### src/rtl/accel_mem_arbiter_rr.sv
// accel_mem_arbiter_rr
//   Registered N-port arbiter that shares one single-port RAM between the CPU
//   (index 0) and the accelerator masters (FFT, crypto, DMA, ...).
//   Requests use a valid/ready handshake. Arbitration is either fixed priority
//   (lowest index wins) or round-robin with a per-requester burst limit.
//   The granted command is registered onto the RAM port one cycle after the
//   handshake. Read data is routed back to the issuing requester exactly
//   RAM_LAT cycles after the registered RAM read command.
//
// Ports
//   clk, rst_n      clock (rising edge), asynchronous active-low reset
//   rr_mode         0 = fixed priority, 1 = round-robin
//   req_valid       per-requester request valid
//   req_write       per-requester write flag
//   req_addr        flattened addresses, requester i at [i*ADDR_W +: ADDR_W]
//   req_wdata       flattened write data, requester i at [i*DATA_W +: DATA_W]
//   req_ready       one-hot combinational grant/accept
//   rsp_valid       one-hot read-response pulse
//   rsp_rdata       read data shared by all requesters, qualified by rsp_valid
//   ram_valid/ram_write/ram_addr/ram_wdata   registered RAM command
//   ram_rdata       RAM read data
//   grant_cnt       per-requester saturating 16-bit transfer counters
//                   (only when ARB_PERF_EN is defined)
//
// Build option
//   ARB_PERF_EN     adds grant_cnt and its counters.

module accel_mem_arbiter_rr #(
    parameter int NUM_REQ   = 3,
    parameter int ADDR_W    = 19,
    parameter int DATA_W    = 19,
    parameter int RAM_LAT   = 1,
    parameter int MAX_BURST = 4
) (
    input  logic                      clk,
    input  logic                      rst_n,
    input  logic                      rr_mode,
    input  logic [NUM_REQ-1:0]        req_valid,
    input  logic [NUM_REQ-1:0]        req_write,
    input  logic [NUM_REQ*ADDR_W-1:0] req_addr,
    input  logic [NUM_REQ*DATA_W-1:0] req_wdata,
    output logic [NUM_REQ-1:0]        req_ready,
    output logic [NUM_REQ-1:0]        rsp_valid,
    output logic [DATA_W-1:0]         rsp_rdata,
    output logic                      ram_valid,
    output logic                      ram_write,
    output logic [ADDR_W-1:0]         ram_addr,
    output logic [DATA_W-1:0]         ram_wdata,
    input  logic [DATA_W-1:0]         ram_rdata
`ifdef ARB_PERF_EN
    ,
    output logic [NUM_REQ*16-1:0]     grant_cnt
`endif
);

    localparam int IDX_W = (NUM_REQ > 1) ? $clog2(NUM_REQ) : 1;

    // Arbitration state
    logic [IDX_W-1:0] ptr_q, ptr_d;
    logic [3:0]       burst_q, burst_d;
    logic             last_vld_q, last_vld_d;
    logic [IDX_W-1:0] last_idx_q, last_idx_d;

    // RAM command stage
    logic              ram_valid_q, ram_valid_d;
    logic              ram_write_q, ram_write_d;
    logic [ADDR_W-1:0] ram_addr_q, ram_addr_d;
    logic [DATA_W-1:0] ram_wdata_q, ram_wdata_d;

    // Read-response tracking: one-hot requester ID per pipe stage
    logic [RAM_LAT-1:0][NUM_REQ-1:0] pipe_q, pipe_d;
    logic [NUM_REQ-1:0]              rsp_valid_q, rsp_valid_d;
    logic [DATA_W-1:0]               rsp_rdata_q, rsp_rdata_d;

    // Combinational arbitration results
    logic               fx_found, rr_found;
    logic [IDX_W-1:0]   fx_idx, rr_idx, scan_idx;
    logic               grant_vld;
    logic [IDX_W-1:0]   grant_idx;
    logic [NUM_REQ-1:0] grant_oh;
    logic               xfer;
    logic               sel_write;
    logic [ADDR_W-1:0]  sel_addr;
    logic [DATA_W-1:0]  sel_wdata;

    always_comb begin
        // Fixed priority: lowest valid index.
        fx_found = 1'b0;
        fx_idx   = '0;
        for (int unsigned i = 0; i < NUM_REQ; i++) begin
            if (!fx_found && req_valid[i]) begin
                fx_found = 1'b1;
                fx_idx   = IDX_W'(i);
            end
        end

        // Round-robin: first valid index starting at the pointer, wrapping.
        rr_found = 1'b0;
        rr_idx   = '0;
        scan_idx = '0;
        for (int unsigned k = 0; k < NUM_REQ; k++) begin
            scan_idx = IDX_W'((32'(ptr_q) + k) % NUM_REQ);
            if (!rr_found && req_valid[scan_idx]) begin
                rr_found = 1'b1;
                rr_idx   = scan_idx;
            end
        end

        grant_vld  = 1'b0;
        grant_idx  = '0;
        ptr_d      = ptr_q;
        burst_d    = burst_q;
        last_vld_d = last_vld_q;
        last_idx_d = last_idx_q;

        if (!rr_mode) begin
            // Fixed mode also forgets the last grantee so a later switch to
            // round-robin starts a fresh search from index 0.
            grant_vld  = fx_found;
            grant_idx  = fx_idx;
            ptr_d      = '0;
            burst_d    = '0;
            last_vld_d = 1'b0;
        end else if (last_vld_q && req_valid[last_idx_q] && (burst_q < 4'(MAX_BURST))) begin
            grant_vld = 1'b1;
            grant_idx = last_idx_q;
            burst_d   = burst_q + 4'd1;
        end else if (rr_found) begin
            // A lone requester is found again here, so the burst limit
            // never idles the bus.
            grant_vld  = 1'b1;
            grant_idx  = rr_idx;
            burst_d    = 4'd1;
            ptr_d      = (rr_idx == IDX_W'(NUM_REQ - 1)) ? '0 : rr_idx + IDX_W'(1);
            last_vld_d = 1'b1;
            last_idx_d = rr_idx;
        end

        grant_oh = '0;
        if (grant_vld) begin
            grant_oh[grant_idx] = 1'b1;
        end
    end

    assign req_ready = grant_oh & {NUM_REQ{rst_n}};
    assign xfer      = |req_ready;

    always_comb begin
        sel_write = 1'b0;
        sel_addr  = '0;
        sel_wdata = '0;
        for (int unsigned i = 0; i < NUM_REQ; i++) begin
            if (grant_oh[i]) begin
                sel_write = req_write[i];
                sel_addr  = req_addr[i*ADDR_W +: ADDR_W];
                sel_wdata = req_wdata[i*DATA_W +: DATA_W];
            end
        end

        ram_valid_d = xfer;
        ram_write_d = xfer ? sel_write : ram_write_q;
        ram_addr_d  = xfer ? sel_addr  : ram_addr_q;
        ram_wdata_d = xfer ? sel_wdata : ram_wdata_q;

        // Stage 0 is loaded on the same edge as ram_valid; the response is
        // registered from the last stage, landing RAM_LAT cycles after it.
        pipe_d    = '0;
        pipe_d[0] = (xfer && !sel_write) ? req_ready : '0;
        for (int unsigned k = 1; k < RAM_LAT; k++) begin
            pipe_d[k] = pipe_q[k-1];
        end

        rsp_valid_d = pipe_q[RAM_LAT-1];
        rsp_rdata_d = (|pipe_q[RAM_LAT-1]) ? ram_rdata : rsp_rdata_q;
    end

    always_ff @(posedge clk or negedge rst_n) begin
        if (!rst_n) begin
            ptr_q       <= '0;
            burst_q     <= '0;
            last_vld_q  <= 1'b0;
            last_idx_q  <= '0;
            ram_valid_q <= 1'b0;
            ram_write_q <= 1'b0;
            ram_addr_q  <= '0;
            ram_wdata_q <= '0;
            pipe_q      <= '0;
            rsp_valid_q <= '0;
            rsp_rdata_q <= '0;
        end else begin
            ptr_q       <= ptr_d;
            burst_q     <= burst_d;
            last_vld_q  <= last_vld_d;
            last_idx_q  <= last_idx_d;
            ram_valid_q <= ram_valid_d;
            ram_write_q <= ram_write_d;
            ram_addr_q  <= ram_addr_d;
            ram_wdata_q <= ram_wdata_d;
            pipe_q      <= pipe_d;
            rsp_valid_q <= rsp_valid_d;
            rsp_rdata_q <= rsp_rdata_d;
        end
    end

    assign ram_valid = ram_valid_q;
    assign ram_write = ram_write_q;
    assign ram_addr  = ram_addr_q;
    assign ram_wdata = ram_wdata_q;
    assign rsp_valid = rsp_valid_q;
    assign rsp_rdata = rsp_rdata_q;

`ifdef ARB_PERF_EN
    logic [NUM_REQ*16-1:0] cnt_q, cnt_d;

    always_comb begin
        cnt_d = cnt_q;
        for (int unsigned i = 0; i < NUM_REQ; i++) begin
            if (req_ready[i] && (cnt_q[i*16 +: 16] != 16'hFFFF)) begin
                cnt_d[i*16 +: 16] = cnt_q[i*16 +: 16] + 16'd1;
            end
        end
    end

    always_ff @(posedge clk or negedge rst_n) begin
        if (!rst_n) begin
            cnt_q <= '0;
        end else begin
            cnt_q <= cnt_d;
        end
    end

    assign grant_cnt = cnt_q;
`endif

endmodule

### config.mk
export PLATFORM = ihp-sg13g2
export DESIGN_NAME = accel_mem_arbiter_rr
export DESIGN_NICKNAME = d
export VERILOG_FILES = /design/src/rtl/accel_mem_arbiter_rr.sv
export SDC_FILE = /design/constraint.sdc
export NUM_CORES = 1
export LEC_CHECK = 0
export BUFFER_PORTS_ARGS = -buffer_cell sg13g2_buf_2
export CORE_MARGIN = 25
export CORE_UTILIZATION = 45
export DETAILED_ROUTE_END_ITERATION = 7
export HOLD_SLACK_MARGIN = 0.06
export PLACE_DENSITY = 0.88
export SLEW_MARGIN = 40
export SYNTH_ARGS = -nofsm -noshare
export SYNTH_HDL_FRONTEND = slang
export SYNTH_SLANG_ARGS = --single-unit
### constraint.sdc
create_clock -name clk -period 1.25 [get_ports clk]
set_input_delay 0.0625 -clock clk [delete_from_list [all_inputs] [get_ports clk]]
set_output_delay 0.0625 -clock clk [all_outputs]
set_load 0.01 [all_outputs]
* After elaboration in Yosys (flattened, before gate mapping)
Cells that the tools add are included.
** Storage, ports and cells
- Bits in latches :: 0
- ROM bits :: 0
- Memories kept :: 0
- Word-level logic and storage cells :: 96
- Bits in writable memories :: 0
- Input bits :: 142
- Register bits :: 74
** Operators by class
- Shifts and indexed selects :: 0
- Add/sub/neg operators :: 4
- Muxes and demuxes :: 48
- Eq/ne operators :: 4
- Bitwise logic cells :: 2
- $lt $le $gt $ge :: 7
- Div/mod/pow operators :: 3
- Multipliers :: 0
- Reductions and logical operators :: 17
** Operator list (count)
- $mux 19 :: 6
- $mod 32x2->32 const B :: 2
- $mod 2x2->32 const B :: 1
- $mux 2 :: 11
- $mux 1 :: 21
- $lt 2x3->1 const B :: 5
- $mux 4 :: 3
- $bmux 1 s2 :: 4
- $logic_and 1x1->1 :: 8
- $mux 3 :: 2
- $reduce_or 3->1 :: 2
- $logic_not 1->1 :: 5
- $add 4x1->4 const B :: 1
- $lt 4x3->1 const B :: 1
- $add 2x1->3 const B :: 1
- $add 2x2->3 const B :: 1
- $and 3x3->3 :: 1
- $ne 3x1->1 const B :: 1
- $reduce_and 3->1 :: 1
- $add 2x1->2 const B :: 1
- $demux 1 s2 :: 1
- $eq 2x2->1 const B :: 1
- $ge 2x1->1 const B :: 1
- $ne 2x1->1 const B :: 1
- other kinds (3) :: 3

* Longest topological paths before layout
Gate-level depths: netlist of run 1.
- Word-level depth :: 24
- Mapped depth :: 11
- Depth with buffers taken out :: 8

* Worst setup path after synthesis of run 1
Ideal clock, no wire load.
- Path kind :: register to register
- Start :: reg last_idx_q[0]
- End :: reg ram_addr_q[0], in the netlist ram_addr[0]
- Stages on the path, launching flop included :: 10
- Data required time :: 1130 ps
- Period minus slack after synthesis :: 1260 ps
- Path slack :: -10 ps
- Path buffers :: 3
- Arrival :: 1139 ps
- Cells stage by stage :: dfrbpq_1 > mux2_1 > nand3_1 > nand4_1 > a21oi_2 > buf_4 > buf_4 > buf_4 > nand3b_1 > nand3_1
** On the way
- Longest elaborated chain between the ends :: 14
- Elaborated cells on any way between the ends :: 19
- Those cells by class :: 2 x order compare; 12 x mux; 1 x bitwise; 4 x reduce/logical
** RTL lines
- start, declared :: RTL line 62 : logic [IDX_W-1:0] last_idx_q, last_idx_d;
- start signal, assigned :: RTL line 194 : last_idx_q <= last_idx_d;
- $bmux 1 s2 :: RTL line 124 : end else if (last_vld_q && req_valid[last_idx_q] && (burst_q < 4'(MAX_BURST))) begin
- $mux 1 (not written as such) :: RTL line 124
- $logic_and 1x1->1 (2 in series) :: RTL line 124
- $mux 2 :: RTL line 124
- $mux 2 :: RTL line 116 : if (!rr_mode) begin
- $lt 2x3->1 (not written as such) / $ge 2x1->1 (equally long branches) :: RTL line 141 : grant_oh[grant_idx] = 1'b1;
- $logic_and 1x1->1 (not written as such) :: RTL line 141
- $mux 1 (not written as such) :: RTL line 141
- $demux 1 s2 :: RTL line 141
- $mux 3 (*) :: RTL line 140 : if (grant_vld) begin
- $mux 19 (3 in series) :: RTL line 153 : if (grant_oh[i]) begin
- end signal, assigned :: RTL line 197 : ram_addr_q <= ram_addr_d;
- end, declared :: RTL line 67 : logic [ADDR_W-1:0] ram_addr_q, ram_addr_d;
Every way passes the cells marked *; elsewhere a longest branch is shown, timed or not. The select of a mux whose other input is x is not followed.
A chain may end at the register's enable or synchronous reset.

* Final worst setup path of run 1
- Start :: reg last_vld_q
- End :: out req_ready[1]
** On the way
- Longest elaborated chain between the ends :: 10
- Elaborated cells on any way between the ends :: 13
- Those cells by class :: 2 x order compare; 7 x mux; 1 x bitwise; 3 x reduce/logical
** RTL lines
- start, declared :: RTL line 61 : logic last_vld_q, last_vld_d;
- start signal, assigned :: RTL line 193 : last_vld_q <= last_vld_d;
- $logic_and 1x1->1 (*) (2 in series) :: RTL line 124
- $mux 2 :: RTL line 124
- $mux 2 :: RTL line 116
- $lt 2x3->1 (not written as such) / $ge 2x1->1 (equally long branches) :: RTL line 141
- $logic_and 1x1->1 (not written as such) :: RTL line 141
- $mux 1 (not written as such) :: RTL line 141
- $demux 1 s2 :: RTL line 141
- $mux 3 (*) :: RTL line 140
- $and 3x3->3 (*) :: RTL line 145 : assign req_ready = grant_oh & {NUM_REQ{rst_n}};
- end, declared :: RTL line 42 : output logic [NUM_REQ-1:0] req_ready,
Every way passes the cells marked *; elsewhere a longest branch is shown, timed or not.

==> qor.txt, run 1 <==
Top post-synthesis cells by count = sg13g2_nor2_1, sg13g2_dfrbpq_1, sg13g2_nand3_1, sg13g2_nor2b_1, sg13g2_a22oi_1
Wire length per cell = 34.54 um
Switching Share = 24.45%
Crit path DAT = 1.47 ns
Part of the cycle the worst path needs = 122.7%
Total area of sequential cells = 3580 um^2
Row cnt = 34
Count of synthesis-stage warnings from yosys = 1
H-tree depth = 4
Post-detailed-route count of antenna-violating nets = 0
Critical path cell sequence = nor2b_2 > buf_2 > nand4_1 > and2_1 > buf_1 > a21o_1 > buf_2 > nor2_2 > buf_2
Remaining max-slew budget at the tightest pin = 84.80%
I/O Buffers = 206
Max-capacitance violation count = 0
Post-detailed-routing wire length = 31.71 mm
Filler instances = 559
Starting density of the core = 46.04%
DIE HEIGHT = 181.0 um
Global-route usage over all layers = 12.70%
Critical path class = reg2out
Flip-flop and latch count after synthesis = 73
Most repeated cell in the gate-level netlist after synthesis = sg13g2_nor2_1
Reg2reg start = last_vld_q
Pins over their fanout limit = 1
R2R Setup Slk = -0.25 ns
Weighted congestion reported at the end of routability-driven placement = 0.6054
Critical Path RT = 1.19 ns
DRC violations left = 0
Via density per instance = 6.383
Crit path buf inv count = 4
Root buffer selected by CTS = sg13g2_buf_4
Worst-case vdd ir drop = 7.447 mV
Via count = 5860
Category of the worst setup path launch point = register
Final non-filler cell total = 918
Combinational share of power = 30.2%
Clock skew after layout = 0.003681 ns
Final setup violation count = 46
Synthesized area per cell = 16.26 um^2
Total clock buffers created by CTS = 17
Biggest area consumer among synthesized cells = sg13g2_dfrbpq_1
Part of the Yosys area used for sequential elements = 46.30%
Largest buffer count on any clock path = 2
Pin count of the biggest net entering global routing = 17
Clock share of power = 20.1%
Dominant cell type by count on the critical path = sg13g2_buf_2
Sequential group share of total power = 49.7%
Wire length of the first global-routing pass = 46.05 mm
Area Growth Syn to Fin = 76.59%
Worst reg2reg path endpoint = ram_addr[12]
Placed insts = 732
Clock insertion delay at the later pin of the skew report = 0.34 ns
Number of nets in the final layout = 1055
Minimum clock period = 1.533 ns
Leakage component of the power = 367.3 nW
Setup total negative slack = -8.500 ns
TritonCTS Sinks = 73
Post-CTS clock slew at the launch and capture registers of the worst setup and hold paths = 0.03 ns
Net count of the mapped netlist = 617
Syn Inst Count = 475
Leading cell types by total area after synthesis = sg13g2_dfrbpq_1, sg13g2_nor2_1, sg13g2_or4_1, sg13g2_nand3b_1, sg13g2_a22oi_1
Power per cell area = 602.7 nW/um^2
Horizontal extent of the die = 181.0 um
Worst-Margin Slew = 0.3812 ns
Synth unique cells = 27
Max Fanout on Critical Path = 4
Total standard cell area after synthesis = 7726 um^2
Setup slack after layout = -0.2834 ns
First drt pass iteration count = 4
Multi-input gate area = 3721 um^2
Initial DRC Count = 522
Family with the most delay on the worst path = simple AND/OR/NAND/NOR gates
Violations in the final reports = max-fanout violations, negative setup slack
Well-tap cell count = 0
Switching power of the nets = 0.002010 W
Maximum cell stage delay along the critical path = 0.18 ns
Fraction of final layout cells sized beyond drive strength 1 = 32.35%
Number of cells on the worst reg-to-reg path = 12
Status = finished with violations
Area share of the largest cell type after synthesis = 46.30%
Number of global-route vias before repair = 5669
I/O Pins = 207
Placeable Area = 16780 um^2
Placed wire-length estimate = 19.77 mm
RSZ-0062 raised after global routing = yes
Max Clk Rate = 0.6521 GHz
Min-delay worst type = in2async
Cell Int Power = 0.006212 W
Area of the die = 32770 um^2
Most used flip-flop cell after synthesis = sg13g2_dfrbpq_1
Global route overflow = 0
Pins Over Slew Limit = 0
Number of antenna cells inserted = 0
Slowest stage cell, crit path = sg13g2_dfrbpq_1
Number of antenna violations at the first check in global routing = 0
CTS tree = built
CP endpoint kind = output pin
Fin. Hold Viols = 0
-- layer usage --
layer / vias to the layer above / GRT usage [%] / wire, um
Metal4: 4 / 1.495 / 3079
Metal3: 395 / 17.05 / 12420
Metal1: 2647 / - / -
Metal2: 2814 / 34.45 / 16190
Metal5: - / 0 / 16
-- flip-flops by register name (all words and copies together), names as in the netlist --
register and cells:
ptr_q 2, ram_write 1, rsp_rdata 19, last_idx_q 2, last_vld_q 1, pipe_q 3
ram_addr 19, burst_q 3, ram_valid 1, ram_wdata 19, rsp_valid 3
-- logic make-up (layout without fill, tap and decap cells) --
kind of cell    count (synthesis)  in the layout  share of synthesized area (%)
compound gates                 62             62                          8.602
mux                            21             21                          4.933
flops                          73             73                          46.30
simple gates                  270            270                          34.18
buf+inv                        49            492                          5.990
-- worst max-delay path by stage --
stage,startpoint,endpoint,slack [ns],cells past startpoint
global placement,last_idx_q[0],ram_wdata[4],-0.01,9
CTS,last_vld_q,req_ready[1],-0.24,9
finish,last_vld_q,req_ready[1],-0.28,9
floorplan,last_idx_q[0],ram_addr[0],-0.002,9
global route,last_vld_q,req_ready[1],-0.39,9
detailed placement,last_vld_q,ram_addr[18],-0.14,9
-- per-stage QoR --
stage	setup slack (ns)	hold WS, ns	power [W]	cell area, um^2	util [%]
floorplan	-0.002286	0.1206	0.004973	7726	-
global placement	-0.01310	0.1962	0.005814	10080	60.05
detailed placement	-0.1369	0.1981	0.005913	10080	60.05
CTS	-0.2351	0.06199	0.008015	13390	79.79
global route	-0.3853	0.07031	0.008519	13640	81.30
finish	-0.2834	0.08795	0.008223	13640	81.30
-- timing repair --
action                                  4_1_cts  5_1_grt
setup buffers                                30        7
pin swaps                                    57       42
gates resized for setup                      52       25
hold buffers                                137        1
endpoints found under the setup margin       44       51
endpoints found under the hold margin        68        1
-- final cells by class --
class                   instances  share of cell area, %
multi-input cells             353                  27.28
flip-flops and latches         73                  26.24
repair buffers                456                  42.84
inverters                      12                 0.4921
clock buffers                  17                  2.873
clock inverters                 7                 0.2793
-- layout by cell type (no fill, tap or decap), types with 8 or more instances in the layout --
cell / instances
sg13g2_a22oi_1: 39
sg13g2_buf_1: 52
sg13g2_buf_16: 14
sg13g2_buf_2: 230
sg13g2_buf_8: 35
sg13g2_dfrbpq_1: 71
sg13g2_dlygate4sd3_1: 138
sg13g2_inv_1: 18
sg13g2_mux2_1: 21
sg13g2_nand2_1: 8
sg13g2_nand3_1: 41
sg13g2_nand3b_1: 38
sg13g2_nor2_1: 79
sg13g2_nor2b_1: 40
sg13g2_o21ai_1: 10
sg13g2_or4_1: 38
-- power by group through the flow --
| stage | registers, W | clock network (W) | logic [W] |
|---|---|---|---|
| 3_5_place_dp | 0.00407 | 0 | 0.00184 |
| 6_report | 0.00408 | 0.00165 | 0.00249 |
| 2_1_floorplan | 0.00412 | 0 | 0.000850 |
| 3_3_place_gp | 0.00405 | 0 | 0.00177 |
| 5_1_grt | 0.00413 | 0.00175 | 0.00264 |
| 4_1_cts | 0.00405 | 0.00166 | 0.00230 |
(Power assumes the default switching activity.)
==> run 2: changes to the inputs <==
ABC_AREA = 1   (was not set)
==> qor.txt, run 2 <==
Category of the worst setup path launch point = register
Area Growth Syn to Fin = 66.79%
Total clock buffers created by CTS = 17
Area share of the largest cell type after synthesis = 46.70%
RSZ-0062 raised after global routing = yes
Synth unique cells = 29
H-tree depth = 4
CP endpoint kind = register
Minimum clock period = 1.791 ns
Pins Over Slew Limit = 0
Commonest non-fill, non-tap cell in the layout = sg13g2_buf_2
Clock insertion delay at the later pin of the skew report = 0.34 ns
Largest buffer count on any clock path = 2
First drt pass iteration count = 4
Combinational share of power = 47.1%
Min-delay worst type = in2reg
Leading cell types by total area after synthesis = sg13g2_dfrbpq_1, sg13g2_nand2_1, sg13g2_nand3_1, sg13g2_nor2b_1, sg13g2_nor2_1
Status = finished with violations
Startpoint of the most critical setup path = ptr_q[0]
Wire length of the first global-routing pass = 38.81 mm
Switching Share = 30.44%
Post-detailed-route count of antenna-violating nets = 0
Flip-flop and latch count after synthesis = 73
Leakage component of the power = 388.6 nW
Sequential group share of total power = 39.1%
DIE HEIGHT = 180.5 um
Number of antenna cells inserted = 0
Via density per instance = 5.699
Pins over their fanout limit = 1
Horizontal extent of the die = 180.5 um
Max Clk Rate = 0.5584 GHz
Most repeated cell in the gate-level netlist after synthesis = sg13g2_nand2_1
Clock skew after layout = 0.006760 ns
Placed wire-length estimate = 18.61 mm
Final setup violation count = 48
Reg2reg start = ptr_q[0]
Beginning of the worst hold path = req_addr[34]
Pin count of the biggest net entering global routing = 17
Weighted congestion reported at the end of routability-driven placement = 0.5913
Initial DRC Count = 400
Well-tap cell count = 0
CTS tree = built
Global-route usage over all layers = 10.56%
Count of synthesis-stage warnings from yosys = 1
Worst reg2reg path endpoint = ram_wdata[13]
Placeable Area = 16660 um^2
Switching power of the nets = 0.003853 W
Worst min-delay path endpoint = ram_addr[15]
Post-detailed-routing wire length = 27.08 mm
Max-capacitance violation count = 0
Number of nets in the final layout = 1044
Top post-synthesis cells by count = sg13g2_nand2_1, sg13g2_nand3_1, sg13g2_nor2b_1, sg13g2_dfrbpq_1, sg13g2_nor2_1
Synthesized area per cell = 14.50 um^2
Syn Inst Count = 528
Number of global-route vias before repair = 5140
Total Power = 0.01266 W
R2R Setup Slk = -0.54 ns
Starting density of the core = 45.98%
Post-CTS clock slew at the launch and capture registers of the worst setup and hold paths = 0.04 ns
Remaining max-slew budget at the tightest pin = 90.61%
Power per cell area = 991.0 nW/um^2
Number of cells on the worst reg-to-reg path = 15
Setup slack after layout = -0.5408 ns
Wire length per cell = 29.60 um
Leading cell types in the layout, fill and taps excluded = sg13g2_buf_2, sg13g2_nand3_1, sg13g2_nor2b_1
Root buffer selected by CTS = sg13g2_buf_4
Global route overflow = 0
Crit path DAT = 2.00 ns
Part of the cycle the worst path needs = 143.3%
Via count = 5215
Most used flip-flop cell after synthesis = sg13g2_dfrbpq_1
Clock share of power = 13.8%
Worst-case vdd ir drop = 11.69 mV
Max Fanout on Critical Path = 5
I/O Pins = 207
Critical Path RT = 1.46 ns
Worst Hold Path Cells = 6
Area of the die = 32560 um^2
Fin. Hold Viols = 0
Critical path class = reg2reg
Row cnt = 34
Post-route cell area = 12770 um^2
Part of the Yosys area used for sequential elements = 46.70%
Placed cell areas = 10090 um^2
Number of antenna violations at the first check in global routing = 0
I/O Buffers = 206
Net count of the mapped netlist = 670
Worst-Margin Slew = 0.2356 ns
Fraction of final layout cells sized beyond drive strength 1 = 41.64%
DRC violations left = 0
Violations in the final reports = max-fanout violations, negative setup slack
Cell Int Power = 0.008805 W
TritonCTS Sinks = 73
Total standard cell area after synthesis = 7659 um^2
Biggest area consumer among synthesized cells = sg13g2_dfrbpq_1
run 2: power groups by stage:
stage	registers (W)	logic, W	clock network, W
floorplan	0.00507	0.00226	0
global placement	0.00492	0.00414	0
global route	0.00501	0.00643	0.00188
finish	0.00494	0.00597	0.00175
CTS	0.00493	0.00526	0.00176
detailed placement	0.00495	0.00431	0
run 2: worst max-delay path: stages, from the launching register on:
cell,delay [ns]
sg13g2_dfrbpq_2,0.21
sg13g2_xnor2_1,0.18
sg13g2_nand2_1,0.15
sg13g2_nand2_2,0.07
sg13g2_nor2_2,0.05
sg13g2_nand3_1,0.06
sg13g2_nand2b_1,0.11
sg13g2_a21oi_2,0.12
sg13g2_buf_8,0.11
sg13g2_nor2_2,0.05
sg13g2_nor2_2,0.13
sg13g2_buf_8,0.12
sg13g2_buf_16,0.07
sg13g2_buf_8,0.07
sg13g2_nand3_1,0.10
sg13g2_nand2_2,0.05
run 2: layout make-up:
class                   count  area, um^2
clock buffers              25       450.0
clock inverters             7       38.10
fillers                   653        3883
inverters                  20       130.6
multi-input cells         401        3816
flip-flops and latches     73        3580
repair buffers            389        4759
run 2: timing repair:
action / in CTS / in global routing
pin swaps: 13 / 37
setup buffers: 21 / 14
gates resized for setup: 96 / 67
endpoints found under the hold margin: 63 / 0
setup endpoints to repair: 47 / 50
hold buffers: 62 / 0
run 2: kinds of logic after synthesis:
family | Yosys count | synth area share, %
AND/OR/NAND/NOR | 366 | 39.56
flip-flops | 73 | 46.70
buffers and inverters | 54 | 7.084
multiplexers | 19 | 4.501
AO/OA/AOI/OAI | 15 | 1.966
XOR/XNOR | 1 | 0.1895
run 2: worst max-delay path by stage:
stage	slack [ns]	cells after the start	to
finish	-0.54	15	ram_wdata[13]
global route	-0.59	17	ram_wdata[7]
CTS	-0.38	13	req_ready[1]
detailed placement	-0.41	15	ram_wdata[16]
global placement	-0.25	14	ram_wdata[10]
floorplan	-0.19	19	ram_wdata[10]
run 2: per-layer routing:
metal   GRT usage, %  wire length (um)  share of wire (%)  vias to the layer above
Metal1             -                 -                  -                     2520
Metal2         28.80             14750                 54                     2412
Metal3         14.33             10230                 38                      277
Metal4        0.8646              2099                7.8                        6
Metal5             0                 4              0.015                        -
run 2: stage by stage:
stage	utilization (%)	hold slack [ns]	TNS, ns	instances	setup slack (ns)
2_1_floorplan	-	0.1595	-7.764	528	-0.1923
3_3_place_gp	60.58	0.1929	-8.975	799	-0.2490
3_5_place_dp	60.58	0.1944	-15.04	799	-0.4061
4_1_cts	73.85	0.06319	-14.53	914	-0.3755
5_1_grt	76.69	0.07034	-26.31	915	-0.5944
6_report	76.69	0.07954	-23.51	915	-0.5408
